Note: the PDK is modified. The flow below ran on ASAP7 with modified .lib files, in which the cells' delays, pin capacitances and power were randomly rescaled. The results are therefore not those of the original ASAP7. The other PDK files (.lef, .gds, wire RC) are unchanged.

File: src/rtl/id_ex_stage.sv
// ID/EX pipeline register with EX/MEM and MEM/WB operand forwarding.
// Captures decoded operands and control from ID. Inserts a bubble on flush
// or on a load-use hazard. Resolves ALU operands combinationally from the
// registered source addresses.
module id_ex_stage #(
  parameter int DATA_W = 32,
  parameter int REG_AW = 5,
  parameter int CTRL_W = 4
) (
  input  logic              clk,
  input  logic              rst_n,
  input  logic              stall,
  input  logic              flush,
  input  logic              id_valid,
  input  logic [DATA_W-1:0] id_rs_data,
  input  logic [DATA_W-1:0] id_rt_data,
  input  logic [DATA_W-1:0] id_imm,
  input  logic [REG_AW-1:0] id_rs,
  input  logic [REG_AW-1:0] id_rt,
  input  logic [REG_AW-1:0] id_rd,
  input  logic [CTRL_W-1:0] id_alu_ctrl,
  input  logic              id_alu_src,
  input  logic              id_reg_dst,
  input  logic              id_branch_eq,
  input  logic              id_branch_neq,
  input  logic              id_reg_write,
  input  logic              id_mem_read,
  input  logic              id_mem_write,
  input  logic              id_mem_to_reg,
  input  logic              exmem_reg_write,
  input  logic [REG_AW-1:0] exmem_rd,
  input  logic [DATA_W-1:0] exmem_result,
  input  logic              memwb_reg_write,
  input  logic [REG_AW-1:0] memwb_rd,
  input  logic [DATA_W-1:0] memwb_result,
  output logic [DATA_W-1:0] r1,
  output logic [DATA_W-1:0] r2,
  output logic [CTRL_W-1:0] controle,
  output logic              branch_eq,
  output logic              branch_neq,
  output logic              ex_valid,
  output logic [DATA_W-1:0] ex_store_data,
  output logic [REG_AW-1:0] ex_dest,
  output logic              ex_reg_write,
  output logic              ex_mem_read,
  output logic              ex_mem_write,
  output logic              ex_mem_to_reg,
  output logic              load_use_stall
);

  // All-zero value of this struct is the bubble (and the reset state).
  typedef struct packed {
    logic              valid;
    logic [DATA_W-1:0] rs_data;
    logic [DATA_W-1:0] rt_data;
    logic [DATA_W-1:0] imm;
    logic [REG_AW-1:0] rs;
    logic [REG_AW-1:0] rt;
    logic [REG_AW-1:0] dest;
    logic [CTRL_W-1:0] alu_ctrl;
    logic              alu_src;
    logic              branch_eq;
    logic              branch_neq;
    logic              reg_write;
    logic              mem_read;
    logic              mem_write;
    logic              mem_to_reg;
  } stage_t;

  stage_t stage_reg;
  stage_t stage_next;
  stage_t id_entry;

  // Pack the ID fields. Control bits are masked when ID holds no instruction.
  always_comb begin
    id_entry            = '0;
    id_entry.valid      = id_valid;
    id_entry.rs_data    = id_rs_data;
    id_entry.rt_data    = id_rt_data;
    id_entry.imm        = id_imm;
    id_entry.rs         = id_rs;
    id_entry.rt         = id_rt;
    id_entry.dest       = id_reg_dst ? id_rd : id_rt;
    id_entry.alu_ctrl   = id_alu_ctrl;
    id_entry.alu_src    = id_alu_src;
    id_entry.branch_eq  = id_valid & id_branch_eq;
    id_entry.branch_neq = id_valid & id_branch_neq;
    id_entry.reg_write  = id_valid & id_reg_write;
    id_entry.mem_read   = id_valid & id_mem_read;
    id_entry.mem_write  = id_valid & id_mem_write;
    id_entry.mem_to_reg = id_valid & id_mem_to_reg;
  end

  // A load in EX whose destination is read by the instruction in ID.
  assign load_use_stall = stage_reg.valid & stage_reg.mem_read &
                          (stage_reg.dest != '0) & id_valid &
                          ((stage_reg.dest == id_rs) | (stage_reg.dest == id_rt));

  // Next-state selection: flush beats stall, and stall beats the hazard bubble.
  always_comb begin
    stage_next = stage_reg;
    if (flush) begin
      stage_next = '0;
    end else if (stall) begin
      stage_next = stage_reg;
    end else if (load_use_stall) begin
      stage_next = '0;
    end else begin
      stage_next = id_entry;
    end
  end

  // Stage register with synchronous active-low reset.
  always_ff @(posedge clk) begin
    if (!rst_n) begin
      stage_reg <= '0;
    end else begin
      stage_reg <= stage_next;
    end
  end

  // Operand forwarding. Index 0 resolves rs (operand A), index 1 resolves rt.
  // EX/MEM is checked first because it holds the newest value. Register 0
  // is never forwarded, whatever the source claims.
  logic [REG_AW-1:0] src_addr [2];
  logic [DATA_W-1:0] src_data [2];
  logic [DATA_W-1:0] fwd_data [2];

  assign src_addr[0] = stage_reg.rs;
  assign src_addr[1] = stage_reg.rt;
  assign src_data[0] = stage_reg.rs_data;
  assign src_data[1] = stage_reg.rt_data;

  genvar gi;
  generate
    for (gi = 0; gi < 2; gi++) begin : g_fwd
      logic hit_exmem;
      logic hit_memwb;
      assign hit_exmem = exmem_reg_write & (exmem_rd != '0) & (exmem_rd == src_addr[gi]);
      assign hit_memwb = memwb_reg_write & (memwb_rd != '0) & (memwb_rd == src_addr[gi]);
      assign fwd_data[gi] = hit_exmem ? exmem_result :
                            hit_memwb ? memwb_result : src_data[gi];
    end
  endgenerate

  assign r1            = fwd_data[0];
  assign r2            = stage_reg.alu_src ? stage_reg.imm : fwd_data[1];
  assign ex_store_data = fwd_data[1];
  assign controle      = stage_reg.alu_ctrl;
  assign branch_eq     = stage_reg.branch_eq;
  assign branch_neq    = stage_reg.branch_neq;
  assign ex_valid      = stage_reg.valid;
  assign ex_dest       = stage_reg.dest;
  assign ex_reg_write  = stage_reg.reg_write;
  assign ex_mem_read   = stage_reg.mem_read;
  assign ex_mem_write  = stage_reg.mem_write;
  assign ex_mem_to_reg = stage_reg.mem_to_reg;

endmodule

File: config.mk
export PLATFORM = asap7
export DESIGN_NAME = id_ex_stage
export DESIGN_NICKNAME = d
export VERILOG_FILES = /design/src/rtl/id_ex_stage.sv
export SDC_FILE = /design/constraint.sdc
export NUM_CORES = 1
export LEC_CHECK = 0
export BUFFER_PORTS_ARGS = -buffer_cell BUFx2_ASAP7_75t_R
export CAP_MARGIN = 20
export CORE_ASPECT_RATIO = 1.2
export CORE_MARGIN = 1
export CORE_UTILIZATION = 46
export CORNER = TC
export CTS_CLUSTER_DIAMETER = 5
export DETAILED_ROUTE_END_ITERATION = 16
export PLACE_DENSITY = 0.78
export SLEW_MARGIN = 20
export SYNTH_ARGS = -nofsm -noshare
export SYNTH_HDL_FRONTEND = slang
export SYNTH_SLANG_ARGS = --single-unit
export TC_NLDM_LIB_FILES = /design/modified/asap7sc7p5t_AO_RVT_TT_nldm_211120.lib /design/modified/asap7sc7p5t_INVBUF_RVT_TT_nldm_220122.lib /design/modified/asap7sc7p5t_OA_RVT_TT_nldm_211120.lib /design/modified/asap7sc7p5t_SIMPLE_RVT_TT_nldm_211120.lib /design/modified/asap7sc7p5t_SEQ_RVT_TT_nldm_220123.lib
File: constraint.sdc
# times in ps, capacitances in fF
create_clock -name clk -period 220 [get_ports clk]
set_clock_uncertainty 5 [all_clocks]
set_input_delay 44 -clock clk [delete_from_list [all_inputs] [get_ports clk]]
set_output_delay 44 -clock clk [all_outputs]
set_load 1 [all_outputs]
File: asap7_excerpts/config.mk
# From asap7/config.mk (excerpt)
# A value set with ?= is a default, which the design's own settings replace.
export DONT_USE_CELLS          = *x1p*_ASAP7* *xp*_ASAP7*
export DONT_USE_CELLS          += SDF* ICG*
export MIN_ROUTING_LAYER       ?= M2
export MIN_CLK_ROUTING_LAYER   ?= M4
export MAX_ROUTING_LAYER       ?= M7
File: asap7_excerpts/tech.lef
# From asap7/lef/asap7_tech_1x_201209.lef (excerpt)
LAYER M1
  TYPE ROUTING ;
  DIRECTION VERTICAL ;
  PITCH 0.036 ;
  WIDTH 0.018 ;
END M1
LAYER M2
  TYPE ROUTING ;
  DIRECTION HORIZONTAL ;
  WIDTH 0.018 ;
  PITCH 0.045 0.036 ;
END M2
LAYER M3
  TYPE ROUTING ;
  DIRECTION VERTICAL ;
  PITCH 0.036 ;
  WIDTH 0.018 ;
END M3
LAYER M4
  TYPE ROUTING ;
  DIRECTION HORIZONTAL ;
  PITCH 0.048 ;
  WIDTH 0.024 ;
END M4
LAYER M5
  TYPE ROUTING ;
  DIRECTION VERTICAL ;
  PITCH 0.048 ;
  WIDTH 0.024 ;
END M5
LAYER M6
  TYPE ROUTING ;
  DIRECTION HORIZONTAL ;
  PITCH 0.064 ;
  WIDTH 0.032 ;
END M6
LAYER M7
  TYPE ROUTING ;
  DIRECTION VERTICAL ;
  PITCH 0.064 ;
  WIDTH 0.032 ;
  TYPE ROUTING ;
  DIRECTION VERTICAL ;
END M7
# From asap7/lef/asap7sc7p5t_28_R_1x_220121a.lef (excerpt)
SITE asap7sc7p5t
  CLASS CORE ;
  SIZE 0.054 BY 0.270 ;
END asap7sc7p5t
File: asap7_excerpts/setRC.tcl
# From asap7/setRC.tcl (excerpt)
# kohm/um and fF/um, for estimates until the routed wires are extracted.
set_layer_rc -layer M2 -resistance 4.62311E-02 -capacitance 1.84542E-01
set_layer_rc -layer M3 -resistance 3.63251E-02 -capacitance 1.53955E-01
set_layer_rc -layer M4 -resistance 2.03083E-02 -capacitance 1.89434E-01
set_layer_rc -layer M5 -resistance 1.93005E-02 -capacitance 1.71593E-01
set_layer_rc -layer M6 -resistance 1.18619E-02 -capacitance 1.76146E-01
set_layer_rc -layer M7 -resistance 1.25311E-02 -capacitance 1.47030E-01
set_wire_rc -signal -resistance 3.23151E-02 -capacitance 1.73323E-01
set_wire_rc -clock -resistance 5.13971E-02 -capacitance 1.44549E-01
File: asap7_excerpts/modified/cells.lib
/* modified .lib: these are not the original PDK's values */
/* An excerpt, not the whole library; the values are the modified ones that the flow read. It holds,
   for a selection of cell families, the type with the most instances after synthesis (run 1). It
   also covers part of the worst setup path after layout (run 1). Delay tables are given for some
   arcs of that path, cut to the rows and columns near its slews and loads. Where several tables fit
   an arc's edges, the slowest sets its delay; tables that set no delay on this path are left out.
   The other tables are samples, cut to their first index points. Units and nominal conditions, the
   same in each file, are given once. Everything else is left out. */
/* /design/modified/asap7sc7p5t_AO_RVT_TT_nldm_211120.lib (modified) */
library (asap7sc7p5t_AO_RVT_TT_nldm_211120) {
  delay_model : table_lookup;
  capacitive_load_unit (1,ff);
  leakage_power_unit : "1pW";
  time_unit : "1ps";
  voltage_unit : "1V";
  nom_voltage : 0.7;
  lu_table_template (delay_template_7x7_x1) {
    variable_1 : input_net_transition;
    variable_2 : total_output_net_capacitance;
  }
  power_lut_template (power_template_7x7_x1) {
    variable_1 : input_transition_time;
    variable_2 : total_output_net_capacitance;
  }
  cell (AO21x1_ASAP7_75t_R) {
    area : 0.08748;
    pin (Y) {
      direction : output;
      function : "(A1 * A2) + (B)";
      max_capacitance : 46.08;
      timing () {
        related_pin : "A1";
        timing_sense : positive_unate;
        timing_type : combinational;
        cell_rise (delay_template_7x7_x1) {
          index_1 ("5, 10, 20");
          index_2 ("0.72, 1.44");
          values ( \
            "11.9482, 14.2934", \
            "12.7422, 15.0862", \
            "14.2005, 16.547" \
          );
        }
      }
    }
    pin (A1) {
      direction : input;
      capacitance : 0.67279;
    }
    pin (A2) {
      direction : input;
      capacitance : 0.689724;
    }
    pin (B) {
      direction : input;
      capacitance : 0.690592;
    }
  }
  cell (AO32x1_ASAP7_75t_R) {
    area : 0.11664;
    leakage_power () {
      value : 102.295;
    }
    pin (Y) {
      direction : output;
      function : "(A1 * A2 * A3) + (B1 * B2)";
      max_capacitance : 46.08;
      internal_power () {
        related_pin : "B2";
        when : "(!A1 * !A2 * !A3 * B1)";
        rise_power (power_template_7x7_x1) {
          index_1 ("5, 10");
          index_2 ("0.72, 1.44, 2.88");
          values ( \
            "0.104788, 0.108588, 0.112504", \
            "0.102213, 0.10597, 0.109985" \
          );
        }
      }
    }
    pin (A1) {
      direction : input;
      capacitance : 0.607903;
    }
    pin (A2) {
      direction : input;
      capacitance : 0.504415;
    }
    pin (A3) {
      direction : input;
      capacitance : 0.563046;
    }
    pin (B1) {
      direction : input;
      capacitance : 0.536092;
    }
    pin (B2) {
      direction : input;
      capacitance : 0.485371;
    }
  }
}
/* /design/modified/asap7sc7p5t_INVBUF_RVT_TT_nldm_220122.lib (modified) */
library (asap7sc7p5t_INVBUF_RVT_TT_nldm_211120) {
  lu_table_template (delay_template_7x7_x1) {
    variable_1 : input_net_transition;
    variable_2 : total_output_net_capacitance;
  }
  power_lut_template (power_template_7x7_x1) {
    variable_1 : input_transition_time;
    variable_2 : total_output_net_capacitance;
  }
  cell (BUFx10_ASAP7_75t_R) {
    area : 0.20412;
    pin (Y) {
      direction : output;
      function : "A";
      max_capacitance : 368.64;
      timing () {
        related_pin : "A";
        timing_sense : positive_unate;
        timing_type : combinational;
        cell_rise (delay_template_7x7_x1) {
          index_1 ("5, 10, 20, 40");
          index_2 ("23.04, 46.08, 92.16");
          values ( \
            "16.1433, 21.7794, 32.7065", \
            "17.0922, 22.7344, 33.6586", \
            "19.1095, 24.7248, 35.6461", \
            "22.6532, 28.3042, 39.2188" \
          );
        }
      }
    }
    pin (A) {
      direction : input;
      capacitance : 1.26729;
    }
  }
  cell (BUFx2_ASAP7_75t_R) {
    area : 0.0729;
    leakage_power () {
      value : 135.062;
    }
    pin (Y) {
      direction : output;
      function : "A";
      max_capacitance : 92.16;
      internal_power () {
        related_pin : "A";
        rise_power (power_template_7x7_x1) {
          index_1 ("5, 10");
          index_2 ("1.44, 2.88");
          values ( \
            "0.158152, 0.165715", \
            "0.154835, 0.16177" \
          );
        }
      }
    }
    pin (A) {
      direction : input;
      capacitance : 0.560993;
    }
  }
  cell (INVx1_ASAP7_75t_R) {
    area : 0.04374;
    leakage_power () {
      value : 33.2532;
    }
    pin (Y) {
      direction : output;
      function : "!A";
      max_capacitance : 46.08;
      timing () {
        related_pin : "A";
        timing_sense : negative_unate;
        timing_type : combinational;
        cell_rise (delay_template_7x7_x1) {
          index_1 ("5, 10");
          index_2 ("0.72, 1.44, 2.88");
          values ( \
            "5.59479, 7.97141, 12.6162", \
            "7.04648, 9.40888, 14.0234" \
          );
        }
      }
    }
    pin (A) {
      direction : input;
      capacitance : 0.644725;
    }
  }
}
/* /design/modified/asap7sc7p5t_OA_RVT_TT_nldm_211120.lib (modified) */
library (asap7sc7p5t_OA_RVT_TT_nldm_211120) {
  lu_table_template (delay_template_7x7_x1) {
    variable_1 : input_net_transition;
    variable_2 : total_output_net_capacitance;
  }
  cell (OA21x2_ASAP7_75t_R) {
    area : 0.10206;
    leakage_power () {
      value : 110.25;
    }
    pin (Y) {
      direction : output;
      function : "(A1 * B) + (A2 * B)";
      max_capacitance : 92.16;
    }
    pin (A1) {
      direction : input;
      capacitance : 0.682261;
    }
    pin (A2) {
      direction : input;
      capacitance : 0.719416;
    }
    pin (B) {
      direction : input;
      capacitance : 0.704364;
    }
  }
  cell (OA31x2_ASAP7_75t_R) {
    area : 0.2187;
    pin (Y) {
      direction : output;
      function : "(A1 * B1) + (A2 * B1) + (A3 * B1)";
      max_capacitance : 92.16;
      timing () {
        related_pin : "A3";
        timing_sense : positive_unate;
        timing_type : combinational;
        cell_rise (delay_template_7x7_x1) {
          index_1 ("20, 40");
          index_2 ("1.44, 2.88");
          values ( \
            "19.9893, 22.6294", \
            "23.911, 26.5759" \
          );
        }
      }
    }
    pin (A1) {
      direction : input;
      capacitance : 1.08456;
    }
    pin (A2) {
      direction : input;
      capacitance : 1.09017;
    }
    pin (A3) {
      direction : input;
      capacitance : 1.30828;
    }
    pin (B1) {
      direction : input;
      capacitance : 0.617214;
    }
  }
}
/* /design/modified/asap7sc7p5t_SIMPLE_RVT_TT_nldm_211120.lib (modified) */
library (asap7sc7p5t_SIMPLE_RVT_TT_nldm_211120) {
  lu_table_template (delay_template_7x7_x1) {
    variable_1 : input_net_transition;
    variable_2 : total_output_net_capacitance;
  }
  cell (AND3x1_ASAP7_75t_R) {
    area : 0.08748;
    pin (Y) {
      direction : output;
      function : "(A * B * C)";
      max_capacitance : 46.08;
      timing () {
        related_pin : "B";
        timing_sense : positive_unate;
        timing_type : combinational;
        cell_rise (delay_template_7x7_x1) {
          index_1 ("5, 10");
          index_2 ("0.72, 1.44");
          values ( \
            "14.6927, 17.0919", \
            "15.4241, 17.8171" \
          );
        }
      }
    }
    pin (A) {
      direction : input;
      capacitance : 0.731296;
    }
    pin (B) {
      direction : input;
      capacitance : 0.685739;
    }
    pin (C) {
      direction : input;
      capacitance : 0.68484;
    }
  }
  cell (AND5x1_ASAP7_75t_R) {
    area : 0.11664;
    leakage_power () {
      value : 90.485;
    }
    pin (Y) {
      direction : output;
      function : "(A * B * C * D * E)";
      max_capacitance : 368.64;
    }
    pin (A) {
      direction : input;
      capacitance : 0.639163;
    }
    pin (B) {
      direction : input;
      capacitance : 0.579901;
    }
    pin (C) {
      direction : input;
      capacitance : 0.57875;
    }
    pin (D) {
      direction : input;
      capacitance : 0.580535;
    }
    pin (E) {
      direction : input;
      capacitance : 0.62623;
    }
  }
  cell (NAND3x1_ASAP7_75t_R) {
    area : 0.16038;
    leakage_power () {
      value : 115.816;
    }
    pin (Y) {
      direction : output;
      function : "(!A) + (!B) + (!C)";
      max_capacitance : 46.08;
      timing () {
        related_pin : "A";
        timing_sense : negative_unate;
        timing_type : combinational;
        cell_rise (delay_template_7x7_x1) {
          index_1 ("5, 10, 20");
          index_2 ("0.72, 1.44");
          values ( \
            "5.24862, 6.97248", \
            "6.13348, 7.86721", \
            "7.94518, 9.74252" \
          );
        }
      }
    }
    pin (A) {
      direction : input;
      capacitance : 1.11248;
    }
    pin (B) {
      direction : input;
      capacitance : 1.08388;
    }
    pin (C) {
      direction : input;
      capacitance : 1.03888;
    }
  }
  cell (NOR2x1_ASAP7_75t_R) {
    area : 0.08748;
    leakage_power () {
      value : 82.0628;
    }
    pin (Y) {
      direction : output;
      function : "(!A * !B)";
      max_capacitance : 46.08;
      timing () {
        related_pin : "A";
        timing_sense : negative_unate;
        timing_type : combinational;
        cell_rise (delay_template_7x7_x1) {
          index_1 ("5, 10, 20");
          index_2 ("0.72, 1.44, 2.88");
          values ( \
            "8.54645, 11.13, 16.2197", \
            "9.93105, 12.535, 17.6512", \
            "12.1294, 15.0269, 20.1705" \
          );
        }
      }
    }
    pin (A) {
      direction : input;
      capacitance : 1.09148;
    }
    pin (B) {
      direction : input;
      capacitance : 1.10873;
    }
  }
  cell (OR3x1_ASAP7_75t_R) {
    area : 0.08748;
    leakage_power () {
      value : 109.653;
    }
    pin (Y) {
      direction : output;
      function : "(A) + (B) + (C)";
      max_capacitance : 46.08;
      timing () {
        related_pin : "A";
        timing_sense : positive_unate;
        timing_type : combinational;
        cell_rise (delay_template_7x7_x1) {
          index_1 ("5, 10");
          index_2 ("0.72, 1.44, 2.88");
          values ( \
            "8.38196, 10.3099, 13.9738", \
            "9.43765, 11.362, 15.0317" \
          );
        }
      }
    }
    pin (A) {
      direction : input;
      capacitance : 0.615169;
    }
    pin (B) {
      direction : input;
      capacitance : 0.575184;
    }
    pin (C) {
      direction : input;
      capacitance : 0.575482;
    }
  }
  cell (XNOR2x2_ASAP7_75t_R) {
    area : 0.16038;
    leakage_power () {
      value : 241.268;
    }
    pin (Y) {
      direction : output;
      function : "(A * B) + (!A * !B)";
      max_capacitance : 92.16;
    }
    pin (A) {
      direction : input;
      capacitance : 1.14773;
    }
    pin (B) {
      direction : input;
      capacitance : 1.10961;
    }
  }
  cell (XOR2x2_ASAP7_75t_R) {
    area : 0.16038;
    pin (Y) {
      direction : output;
      function : "(A * !B) + (!A * B)";
      max_capacitance : 92.16;
      timing () {
        related_pin : "A";
        timing_sense : negative_unate;
        timing_type : combinational;
        when : "B";
        cell_rise (delay_template_7x7_x1) {
          index_1 ("5, 10");
          index_2 ("1.44, 2.88, 5.76");
          values ( \
            "17.0482, 19.0684, 22.5229", \
            "17.913, 19.9296, 23.386" \
          );
        }
      }
    }
    pin (A) {
      direction : input;
      capacitance : 1.08659;
    }
    pin (B) {
      direction : input;
      capacitance : 1.147;
    }
  }
}
/* /design/modified/asap7sc7p5t_SEQ_RVT_TT_nldm_220123.lib (modified) */
library (asap7sc7p5t_SEQ_RVT_TT_nldm_220123) {
  lu_table_template (delay_template_7x7) {
    variable_1 : input_net_transition;
    variable_2 : total_output_net_capacitance;
  }
  power_lut_template (passive_power_template_7x1) {
    variable_1 : input_transition_time;
  }
  cell (DFFHQNx1_ASAP7_75t_R) {
    area : 0.2916;
    leakage_power () {
      value : 170.005;
    }
    pin (QN) {
      direction : output;
      function : "IQN";
      max_capacitance : 46.08;
      timing () {
        related_pin : "CLK";
        timing_sense : non_unate;
        timing_type : rising_edge;
        cell_fall (delay_template_7x7) {
          index_1 ("10, 20, 40");
          index_2 ("0.72, 1.44, 2.88");
          values ( \
            "37.2369, 41.3695, 47.9396", \
            "39.8213, 43.9551, 50.5239", \
            "44.275, 48.4024, 54.9699" \
          );
        }
      }
    }
    pin (CLK) {
      direction : input;
      capacitance : 0.536452;
      internal_power () {
        when : "(!D * !QN)";
        fall_power (passive_power_template_7x1) {
          index_1 ("5, 10, 20");
          values ( \
            "0.665651, 0.66167, 0.654827" \
          );
        }
      }
    }
    pin (D) {
      direction : input;
      capacitance : 0.631469;
    }
    ff (IQN,IQNN) {
      clocked_on : "CLK";
      next_state : "!D";
    }
  }
}
# results with the modified .lib
Cells and area after synthesis (run 1), for the excerpt's cell types
cells by type
  library cell                  count  area (um^2)
  INVx1                         128    5.599
  DFFHQNx1                      123    35.867
  AO32x1                        123    14.347
  BUFx2                         92     6.707
  AO21x1                        68     5.949
  OR3x1                         66     5.774
  OA21x2                        63     6.430
  AND5x1                        34     3.966
  NOR2x1                        33     2.887
  OA31x2                        32     6.998
  XNOR2x2                       23     3.689
  XOR2x2                        10     1.604
  AND3x1                        3      0.262
  NAND3x1                       1      0.160
  types not in the excerpt (7)  65     7.611
  total                         864    107.848

Worst setup path after layout (run 1), arc by arc
Extracted parasitics: loads include the wires, and delays are computed at the effective capacitance, not at the whole load.

start of the path
  kind = register -> output
  launch clock arrival = 50.3 ps

arcs
  library cell  timing arc  edges         input wire delay (ps)  input slew (ps)  fanout  output load (fF)  cell delay (ps)  output arrival (ps)
  DFFHQNx1      CLK -> QN   rise -> fall  0.0                    10.3             2       1.92              43.6             93.9
  BUFx3         A -> Y      fall -> fall  0.1                    23.0             3       3.27              14.5             108.5
  XOR2x2        A -> Y      fall -> rise  0.3                    7.3              1       0.72              16.4             125.3
  AND3x1        B -> Y      rise -> rise  0.0                    5.0              1       1.41              17.0             142.3
  BUFx10        A -> Y      rise -> rise  0.1                    12.0             32      30.26             14.4             156.8
  AND5x1        C -> Y      rise -> rise  13.1                   45.1             1       2.52              33.9             203.7
  OA31x2        A3 -> Y     rise -> rise  0.6                    20.8             2       1.60              20.4             224.7
  AO21x1        A1 -> Y     rise -> rise  0.0                    9.6              1       0.79              12.9             237.7
  BUFx3         A -> Y      rise -> rise  0.1                    8.5              1       1.31              9.3              247.0

end of the path
  arrival time = 247.1 ps
  data required time = 171.0 ps
  slack = -76.1 ps

# results with the modified .lib
==> impl_results.md, run 1 <==
* Vias in the first global route at 9509
* Total half-perimeter wirelength after legalization and detailed placement at 2810 um
* Fillers at 1146
* Count of input and output buffers at 316
* CTS tree: done
* Wire length of the first global-routing pass at 5190 um
* Total detailed-routing wirelength at 3660 um
* Top-level port count at 317
* Total negative setup slack at -6279 ps
* # DRC at 0
* M2 wire length at 1080 um
* Via-per-instance ratio at 7.65
* Antenna Cells at 0
* Worst hold slack across all endpoints at 2.03 ps
* Most instantiated library cell after synthesis: INVx1_ASAP7_75t_R
* Hold violation count in the final report at 0
* Clock tree root driver cell: BUFx4_ASAP7_75t_R
* Share of flip-flops with an asynchronous set or reset at 0
* VDD IR-drop max at 0.00646 V
* Area taken by multi-input logic gates at 59.8 um^2
* Unrepaired setup endpoints after global routing: yes
* Number of nets at the end of the flow at 1442
* Top Layer Used: M5
* Inserted Clock Buffers at 17
* Synth cell count leaders: 128 x INVx1_ASAP7_75t_R, 123 x AO32x1_ASAP7_75t_R, 123 x DFFHQNx1_ASAP7_75t_R
* Length of the first detailed-routing pass in iterations at 4
* Average instance area after synthesis at 0.125 um^2
* Wire length on M4 at 543 um
* Rows at 61
* Pin count of the biggest net entering global routing at 119
* Period minus WS final at 296 ps
* Violated checks: negative setup slack
* Max-slew violation count at 0
* Share of cells above drive strength 1 at 0.513
* M3 wirelength from detailed routing at 1810 um
* Max reg flops at 64
* Area of all sequential standard cells at 35.9 um^2
* Area of placed instances at 134 um^2
* Required time of the critical path at 171 ps
* DIE HEIGHT at 18.8 um
* Static leakage at 141 nW
* Clock sink count at 123
* Max cap viols at 0
* DRT antenna net count at 0
* Startpoint type of the worst setup path: flip-flop
* Clk Latency, worst-skew pair at 50 ps
* Hold Path Class: input port to flip-flop
* Setup crit end kind: output pin
* Setup Viol. Count Final at 97
* Clock input transition at the sequential cells of the worst setup and hold paths at 10 ps
* Result of the run: complete, but fails checks
* Critical path fanouts, max at 32
* Utilization after layout at 0.667
* Critical path data arrival time at 247 ps
* Post-route fraction of the period consumed by the critical path at 1.35
* GRT Residual Overflow at 0
* Area leader, netlist: DFFHQNx1_ASAP7_75t_R
* Vias at 10500
* Final weighted congestion in routability-driven placement at 0.625
* Synthesis Warnings at 1
* Area contributors post-synth: DFFHQNx1_ASAP7_75t_R 33%, AO32x1_ASAP7_75t_R 13%, OA31x2_ASAP7_75t_R 6.5%
* Layout overhead on the synthesized area at 41.8%
* Cell Area, Synth at 108 um^2
* Share of the synthesized area in the top cell type at 0.333
* R2R Setup Slk at 11 ps
* First-iteration detailed-routing DRC count at 354
* Worst path setup slack after routing at -76.1 ps
* Transition time at the pin with the least slew margin at 163 ps
* CTS H-tree depth at 4
* Power per cell area at 13900 nW/um^2
* Total GRT Usage at 0.141
* Cell area after layout at 153 um^2
* Max-slew headroom at the worst pin at 0.491
* Count of mapped cells out of synthesis at 864
* Core footprint at 229 um^2
* Clock tree buffer depth at 2
* Net Count, Synth at 1068
* Post-synthesis sequential area ratio at 0.333
* Number of distinct library cell variants in the gate-level netlist after synthesis at 21
* Die boundary width at 16.0 um
* Path type of the worst setup path: flip-flop to output pin
* Starting density of the core at 0.470
* Post-synthesis sequential element count at 123
* Upper clock frequency limit at 3380 MHz
* Synth Flop Type: DFFHQNx1_ASAP7_75t_R
* Die Footprint at 300 um^2
* Routed WL per cell at 2.66 um
-- worst paths after layout --
kind,cells after the start,endpoint,start
worst max-delay path,8,r2[17],src_addr[1]
worst min-delay path,2,src_data[22],id_rt_data[22]
worst max register to register,9,src_data[7],ex_dest[3]
worst min register to register,2,ex_mem_write,ex_mem_write
-- logic make-up (layout without fill, tap and decap cells) --
group | after synthesis | in the layout | share of synthesized area
DFF | 123 | 123 | 0.333
buffers and inverters | 231 | 618 | 0.129
AOI/OAI and AO/OA | 319 | 319 | 0.348
xor gates and xnor gates | 33 | 33 | 0.0491
and+or+nand+nor | 158 | 158 | 0.141
-- critical path: stages, from the launching register on --
cell and delay [ps]:
DFFHQNx1_ASAP7_75t_R 44, BUFx3_ASAP7_75t_R 15, XOR2x2_ASAP7_75t_R 16, AND3x1_ASAP7_75t_R 17, BUFx10_ASAP7_75t_R 14, AND5x1_ASAP7_75t_R 34, OA31x2_ASAP7_75t_R 20, AO21x1_ASAP7_75t_R 13
BUFx3_ASAP7_75t_R 9
-- power by group --
group / internal [mW] / switching (mW)
combinational: 0.221 / 0.193
sequential: 0.808 / 0.0132
clock: 0.498 / 0.392
total: 1.53 / 0.598
-- what timing repair did --
| item | 4_1_cts | 5_1_grt |
|---|---|---|
| gates resized for setup | 122 | 22 |
| setup endpoints to repair | 97 | 120 |
| endpoints found under the hold margin | 0 | 44 |
| pin swaps | 73 | 42 |
| setup buffers | 12 | 9 |
| hold buffers | 0 | 44 |
| gates cloned | 5 | 0 |
-- cell type report --
cell class              instances  share of cell area
multi-input cells             510               0.391
clock buffers                  21              0.0335
inverters                     128              0.0366
well taps                     122              0.0233
clock inverters                11              0.0193
repair buffers                458               0.262
flip-flops and latches        123               0.235
-- cells in the final DEF, fill, tap and decap left out, drive strengths merged --
master,count
AO21,68
AO32,123
NAND2,1
CKINVDC,7
INV,132
XOR2,10
OA31,32
AOI21,33
AND2,10
XNOR2,23
OR4,2
AND3,3
OR3,66
BUF,479
OA21,63
DFFHQN,123
NOR2,35
AND5,34
OR5,6
NAND3,1
-- routing by layer --
layer  GRT usage  vias to the layer above
M7             0                        -
M6             0                        0
M5        0.0563                        0
M4        0.0762                      173
M3         0.294                      950
M2         0.260                     5474
M1             -                     3911
-- metrics by stage --
stage               worst slack, ps  power, mW  std cells
floorplan                     -12.4       1.07        864
global placement              -23.1       1.20       1271
CTS                           -69.4       2.11       1320
detailed placement            -25.2       1.21       1271
finish                        -76.1       2.12       1373
global route                  -80.4       2.16       1373
Note: power is estimated with default switching activity, not from simulation.
==> run 2: changes to the inputs <==
--- a/config.mk
+++ b/config.mk
@@ -10,9 +10,9 @@
 export CORE_ASPECT_RATIO = 1.2
 export CORE_MARGIN = 1
-export CORE_UTILIZATION = 46
+export CORE_UTILIZATION = 55
 export CORNER = TC
 export CTS_CLUSTER_DIAMETER = 5
 export DETAILED_ROUTE_END_ITERATION = 16
-export PLACE_DENSITY = 0.78
+export PLACE_DENSITY = 0.88
 export SLEW_MARGIN = 20
 export SYNTH_ARGS = -nofsm -noshare
==> constraint.sdc (replaced) <==
# times in ps, capacitances in fF
create_clock -name clk -period 360 [get_ports clk]
set_clock_uncertainty 5 [all_clocks]
set_input_delay 72 -clock clk [delete_from_list [all_inputs] [get_ports clk]]
set_output_delay 72 -clock clk [all_outputs]
set_load 10 [all_outputs]
# results with the modified .lib
==> run 2 against run 1 <==
Net effect:
- the run now ends clean
- sequential share of layout area is 3.1 points higher
- design area shrank 12%
- combinational power fell by 33%
- non-clock buffer count decreased by 119
- utilization up 3.5 points
- via count fell by 6.6%
- largest cell class unchanged
==> impl_results.md, run 2 (synthesis gave the netlist of run 1 again) <==
* Result of the run: complete, no violations
* Slowest stage cell on the critical path: DFFHQNx1_ASAP7_75t_R
* Share of cells above drive strength 1 at 0.453
* Unrepaired setup endpoints after global routing: no
* Commonest cells after routing, fill and taps aside: 317 x BUFx2_ASAP7_75t_R, 128 x INVx1_ASAP7_75t_R, 123 x AO32x1_ASAP7_75t_R
* DRT antenna net count at 0
* Clk pwr share at 0.386
* Net switching share of the total power at 0.313
* Cell area after layout at 135 um^2
* Worst path setup slack after routing at 4.23 ps
* DIE HEIGHT at 17.3 um
* Max-slew violation count at 0
* Via-per-instance ratio at 7.89
* First-iteration detailed-routing DRC count at 360
* Sum of internal, switching and leakage power at 1.28 mW
* Count of input and output buffers at 316
* Net load switching power at 0.399 mW
* Vias in the first global route at 9312
* Clock tree root driver cell: BUFx4_ASAP7_75t_R
* VDD IR-drop max at 0.00360 V
* Post-route fraction of the period consumed by the critical path at 0.988
* Combinational fraction of design power at 0.218
* Power share of the sequential group at 0.396
* Startpoint type of the worst setup path: flip-flop
* Length of the first detailed-routing pass in iterations at 4
* Worst hold slack across all endpoints at 31.2 ps
* Number of standard cells in the layout, taps in and fillers out at 1244
* Fillers at 966
* Setup Viol. Count Final at 0
* Max reg flops at 64
* Clock sink count at 123
* Pin count of the biggest net entering global routing at 119
* Top-level port count at 317
* Hold Path Class: input port to flip-flop
* Starting density of the core at 0.560
* Die Footprint at 256 um^2
* Path type of the worst setup path: flip-flop to output pin
* Total half-perimeter wirelength after legalization and detailed placement at 2580 um
* Clock tree buffer depth at 2
* Max cap viols at 0
* Utilization after layout at 0.702
* Required time of the critical path at 283 ps
* Vias at 9818
* Antenna Cells at 0
* GRT Residual Overflow at 0
* Slowest cell delay on critical path at 56 ps
* Number of placed instances with taps included at 1212
* Hold violation count in the final report at 0
* Static leakage at 109 nW
* Setup crit end kind: output pin
* Area of placed instances at 128 um^2
* Core footprint at 193 um^2
* Leading cell type in the layout, fill and taps excluded: BUFx2_ASAP7_75t_R
* Number of post-CTS setup repair buffers at 0
* Critical path fanouts, max at 32
* Total GRT Usage at 0.154
* Upper clock frequency limit at 2810 MHz
* Total detailed-routing wirelength at 3370 um
* Worst slack, placed at 37.7 ps
* Rows at 56
* Clock input transition at the sequential cells of the worst setup and hold paths at 10 ps
* Power per cell area at 9430 nW/um^2
* Period minus WS final at 356 ps
* Final weighted congestion in routability-driven placement at 0.746
* Inserted Clock Buffers at 17
* Critical path data arrival time at 279 ps
* CTS tree: done
* Total negative setup slack at 0 ps
* Cell internal power dissipation at 0.876 mW
* Transition time at the pin with the least slew margin at 209 ps
* Max-slew headroom at the worst pin at 0.345
* Clk Latency, worst-skew pair at 46 ps
* Die boundary width at 14.8 um
* Wire length of the first global-routing pass at 4870 um
* # DRC at 0
* Layout overhead on the synthesized area at 25.3%
* Series of cell instances along the critical path: XNOR2x2 -> OR5x1 -> BUFx3 -> OR3x1 -> OA31x2 -> AO21x1 -> BUFx2
* Routed WL per cell at 2.71 um
* Number of nets at the end of the flow at 1323
* CTS H-tree depth at 4
-- run 2: cell count changes in the layout (fill, tap and decap cells not counted), sizes merged --
cell,delta
INV,+3
BUF,-119
CKINVDC,-3
-- run 2: area by class of cell --
| class | instances | area, um^2 | area share |
|---|---|---|---|
| Clock buffer | 21 | 4.75 | 0.0352 |
| Clock inverter | 11 | 2.03 | 0.0150 |
| Inverter | 128 | 5.60 | 0.0414 |
| Multi-Input combinational cell | 510 | 58.1 | 0.430 |
| Sequential cell | 123 | 35.9 | 0.266 |
| Tap cell | 112 | 3.27 | 0.0242 |
| Timing Repair Buffer | 339 | 25.6 | 0.189 |
-- run 2: final timing paths --
path	start	to	slack, ps	depth (start not counted)
setup / recovery	src_addr[1]	r2[6]	4	7
setup reg to reg	ex_dest[3]	stage_reg[38]	112	6
hold reg to reg	ex_mem_write	ex_mem_write	43	2
hold / removal	id_alu_src	stage_reg[6]	31	2
-- run 2: per-layer routing --
metal,vias up,global-route usage,wire length [um]
M7,-,0.00265,6
M5,4,0.0779,254
M6,2,0,1
M3,937,0.329,1710
M2,4998,0.264,867
M4,204,0.0780,522
M1,3673,-,-
-- run 2: power by group through the flow --
| stage | Clock, mW | Sequential (mW) | Combinational (mW) |
|---|---|---|---|
| 2_1_floorplan | 0 | 0.513 | 0.208 |
| 3_5_place_dp | 0 | 0.515 | 0.276 |
| 3_3_place_gp | 0 | 0.514 | 0.274 |
| 6_report | 0.492 | 0.505 | 0.278 |
| 5_1_grt | 0.507 | 0.505 | 0.284 |
| 4_1_cts | 0.494 | 0.506 | 0.276 |
-- run 2: worst max-delay path: cells and delay by family, from the launching register on --
| kind | cells | cell delay, ps |
|---|---|---|
| flops | 1 | 56 |
| compound gates | 2 | 36 |
| xor+xnor | 1 | 22 |
| simple gates | 2 | 61 |
| buf+inv | 2 | 42 |
-- run 2: repair_timing --
| item | in CTS | in global routing |
|---|---|---|
| hold buffers | 0 | 0 |
| endpoints found under the setup margin | 0 | 1 |
| hold endpoints to repair | 0 | 0 |
| resized for setup | 0 | 1 |
==> run 3: changes to the inputs <==
Settings changed: SETUP_SLACK_MARGIN set to 15.0.
# results with the modified .lib
==> run 3 against run 2 <==
Net effect:
- cell count increased by 0.64%
- critical path depth stayed put
- worst setup slack better by 15 ps
- sequential power about the same
- die area is the same
- critical endpoint unchanged
==> impl_results.md, run 3 (synthesis gave the netlist of run 1 again) <==
* DRT antenna net count at 0
* M3 track utilization from global routing at 0.332
* Core footprint at 193 um^2
* Top-level port count at 317
* Post-route fraction of the period consumed by the critical path at 0.947
* Clock sink count at 123
* Length of the first detailed-routing pass in iterations at 4
* Vias in the first global route at 9342
* Startpoint of the most critical register-to-register path: ex_dest[3]
* Vias at 9953
* Max reg flops at 64
* M2 Resource Use GR at 0.265
* Static leakage at 112 nW
* Total GRT Usage at 0.154
* Unrepaired setup endpoints after global routing: no
* Rows at 56
* Worst Reg-to-Reg Cells at 6
* Worst Hold Depth at 2
* Routed WL per cell at 2.70 um
* Wire length on M4 at 535 um
* Starting density of the core at 0.560
* Worst-case hold path end point: stage_reg[6]
* Path type of the worst setup path: flip-flop to output pin
* Hold Path Class: input port to flip-flop
* Result of the run: complete, no violations
* M4 layer usage reported by global route at 0.0780
* Hold Path Origin: id_alu_src
* Power per cell area at 9380 nW/um^2
* Required time of the critical path at 283 ps
* Total detailed-routing wirelength at 3380 um
* Setup Viol. Count Final at 0
* Layout overhead on the synthesized area at 26.3%
* Inserted Clock Buffers at 17
* M2 wire length at 863 um
* Die Footprint at 256 um^2
* Commonest cells after routing, fill and taps aside: 297 x BUFx2_ASAP7_75t_R, 128 x INVx1_ASAP7_75t_R, 123 x AO32x1_ASAP7_75t_R
* VDD IR-drop max at 0.00361 V
* Count of input and output buffers at 316
* Via-per-instance ratio at 7.95
* Clk Latency, worst-skew pair at 47 ps
* CTS H-tree depth at 4
* Transition time at the pin with the least slew margin at 157 ps
* M3 wirelength from detailed routing at 1720 um
* Startpoint type of the worst setup path: flip-flop
* Critical path fanouts, max at 32
* GRT Residual Overflow at 0
* Max cap viols at 0
* Max-slew headroom at the worst pin at 0.509
* Max-slew violation count at 0
* Final weighted congestion in routability-driven placement at 0.746
* Period minus WS final at 341 ps
* Antenna Cells at 0
* Wire length of the first global-routing pass at 4890 um
* Die boundary width at 14.8 um
* # DRC at 0
* Critical path data arrival time at 264 ps
* CTS tree: done
* Setup crit end kind: output pin
* First-iteration detailed-routing DRC count at 410
* Upper clock frequency limit at 2930 MHz
* Hold violation count in the final report at 0
* Clock input transition at the sequential cells of the worst setup and hold paths at 9 ps
* Pin count of the biggest net entering global routing at 119
* Clock tree root driver cell: BUFx4_ASAP7_75t_R
* Most used routing layer: M3
* Number of nets at the end of the flow at 1331
* Worst hold slack across all endpoints at 31.4 ps
* Total half-perimeter wirelength after legalization and detailed placement at 2580 um
* Leading cell type in the layout, fill and taps excluded: BUFx2_ASAP7_75t_R
* Worst flop-to-flop path endpoint: src_data[8]
* Share of cells above drive strength 1 at 0.458
* R2R Setup Slk at 111 ps
* DIE HEIGHT at 17.3 um
* Clock tree buffer depth at 2
* Total negative setup slack at 0 ps
## run 3: layout make-up
class	count	area, um^2
clock buffers	21	4.75
clock inverters	11	2.03
fillers	939	56.5
inverters	128	5.60
multi-input cells	510	58.1
flip-flops and latches	123	35.9
well taps	112	3.27
repair buffers	347	26.6
## run 3: worst max-delay path by stage
stage / startpoint / endpoint / slack, ps
2_1_floorplan: exmem_rd[1] / r2[21] / 36
3_3_place_gp: memwb_rd[4] / r1[8] / 39
3_5_place_dp: memwb_rd[1] / r1[9] / 38
4_1_cts: src_addr[3] / r2[6] / 19
5_1_grt: src_addr[4] / r2[31] / 16
6_report: src_addr[0] / r2[6] / 19
## run 3: timing repair
action,in CTS,in global routing
gates resized for setup,1,24
endpoints found under the setup margin,30,20
pin swaps,0,1
gates cloned,0,0
hold buffers,0,0
setup buffers,4,4
## run 3: through the flow
stage	utilization	instances	setup WS (ps)	cell area [um^2]	power, mW
after floorplan	-	864	36.1	108	0.720
after global placement	0.666	1212	38.8	128	0.788
after detailed placement	0.666	1212	37.7	128	0.790
after CTS	0.703	1248	19.4	136	1.28
after global routing	0.707	1252	15.7	136	1.30
final	0.707	1252	19.1	136	1.28
## run 3: critical path: stages, from the launching register on
cell,delay (ps)
DFFHQNx1_ASAP7_75t_R,50
XNOR2x2_ASAP7_75t_R,21
OR5x1_ASAP7_75t_R,38
BUFx4f_ASAP7_75t_R,20
OR3x1_ASAP7_75t_R,22
OA31x2_ASAP7_75t_R,20
AO21x1_ASAP7_75t_R,16
BUFx3_ASAP7_75t_R,16
## run 3: power breakdown
part / switching [mW] / total, mW / internal, mW
clock: 0.218 / 0.492 / 0.274
sequential: 0.00999 / 0.505 / 0.495
combinational: 0.172 / 0.281 / 0.109
total: 0.400 / 1.28 / 0.878
## run 3: per-layer routing
metal  vias to the layer above  part of all wire
M1                        3689                 -
M2                        5114              0.26
M3                         939              0.51
M4                         203              0.16
M5                           4             0.075
M6                           4                 0
M7                           -            0.0024
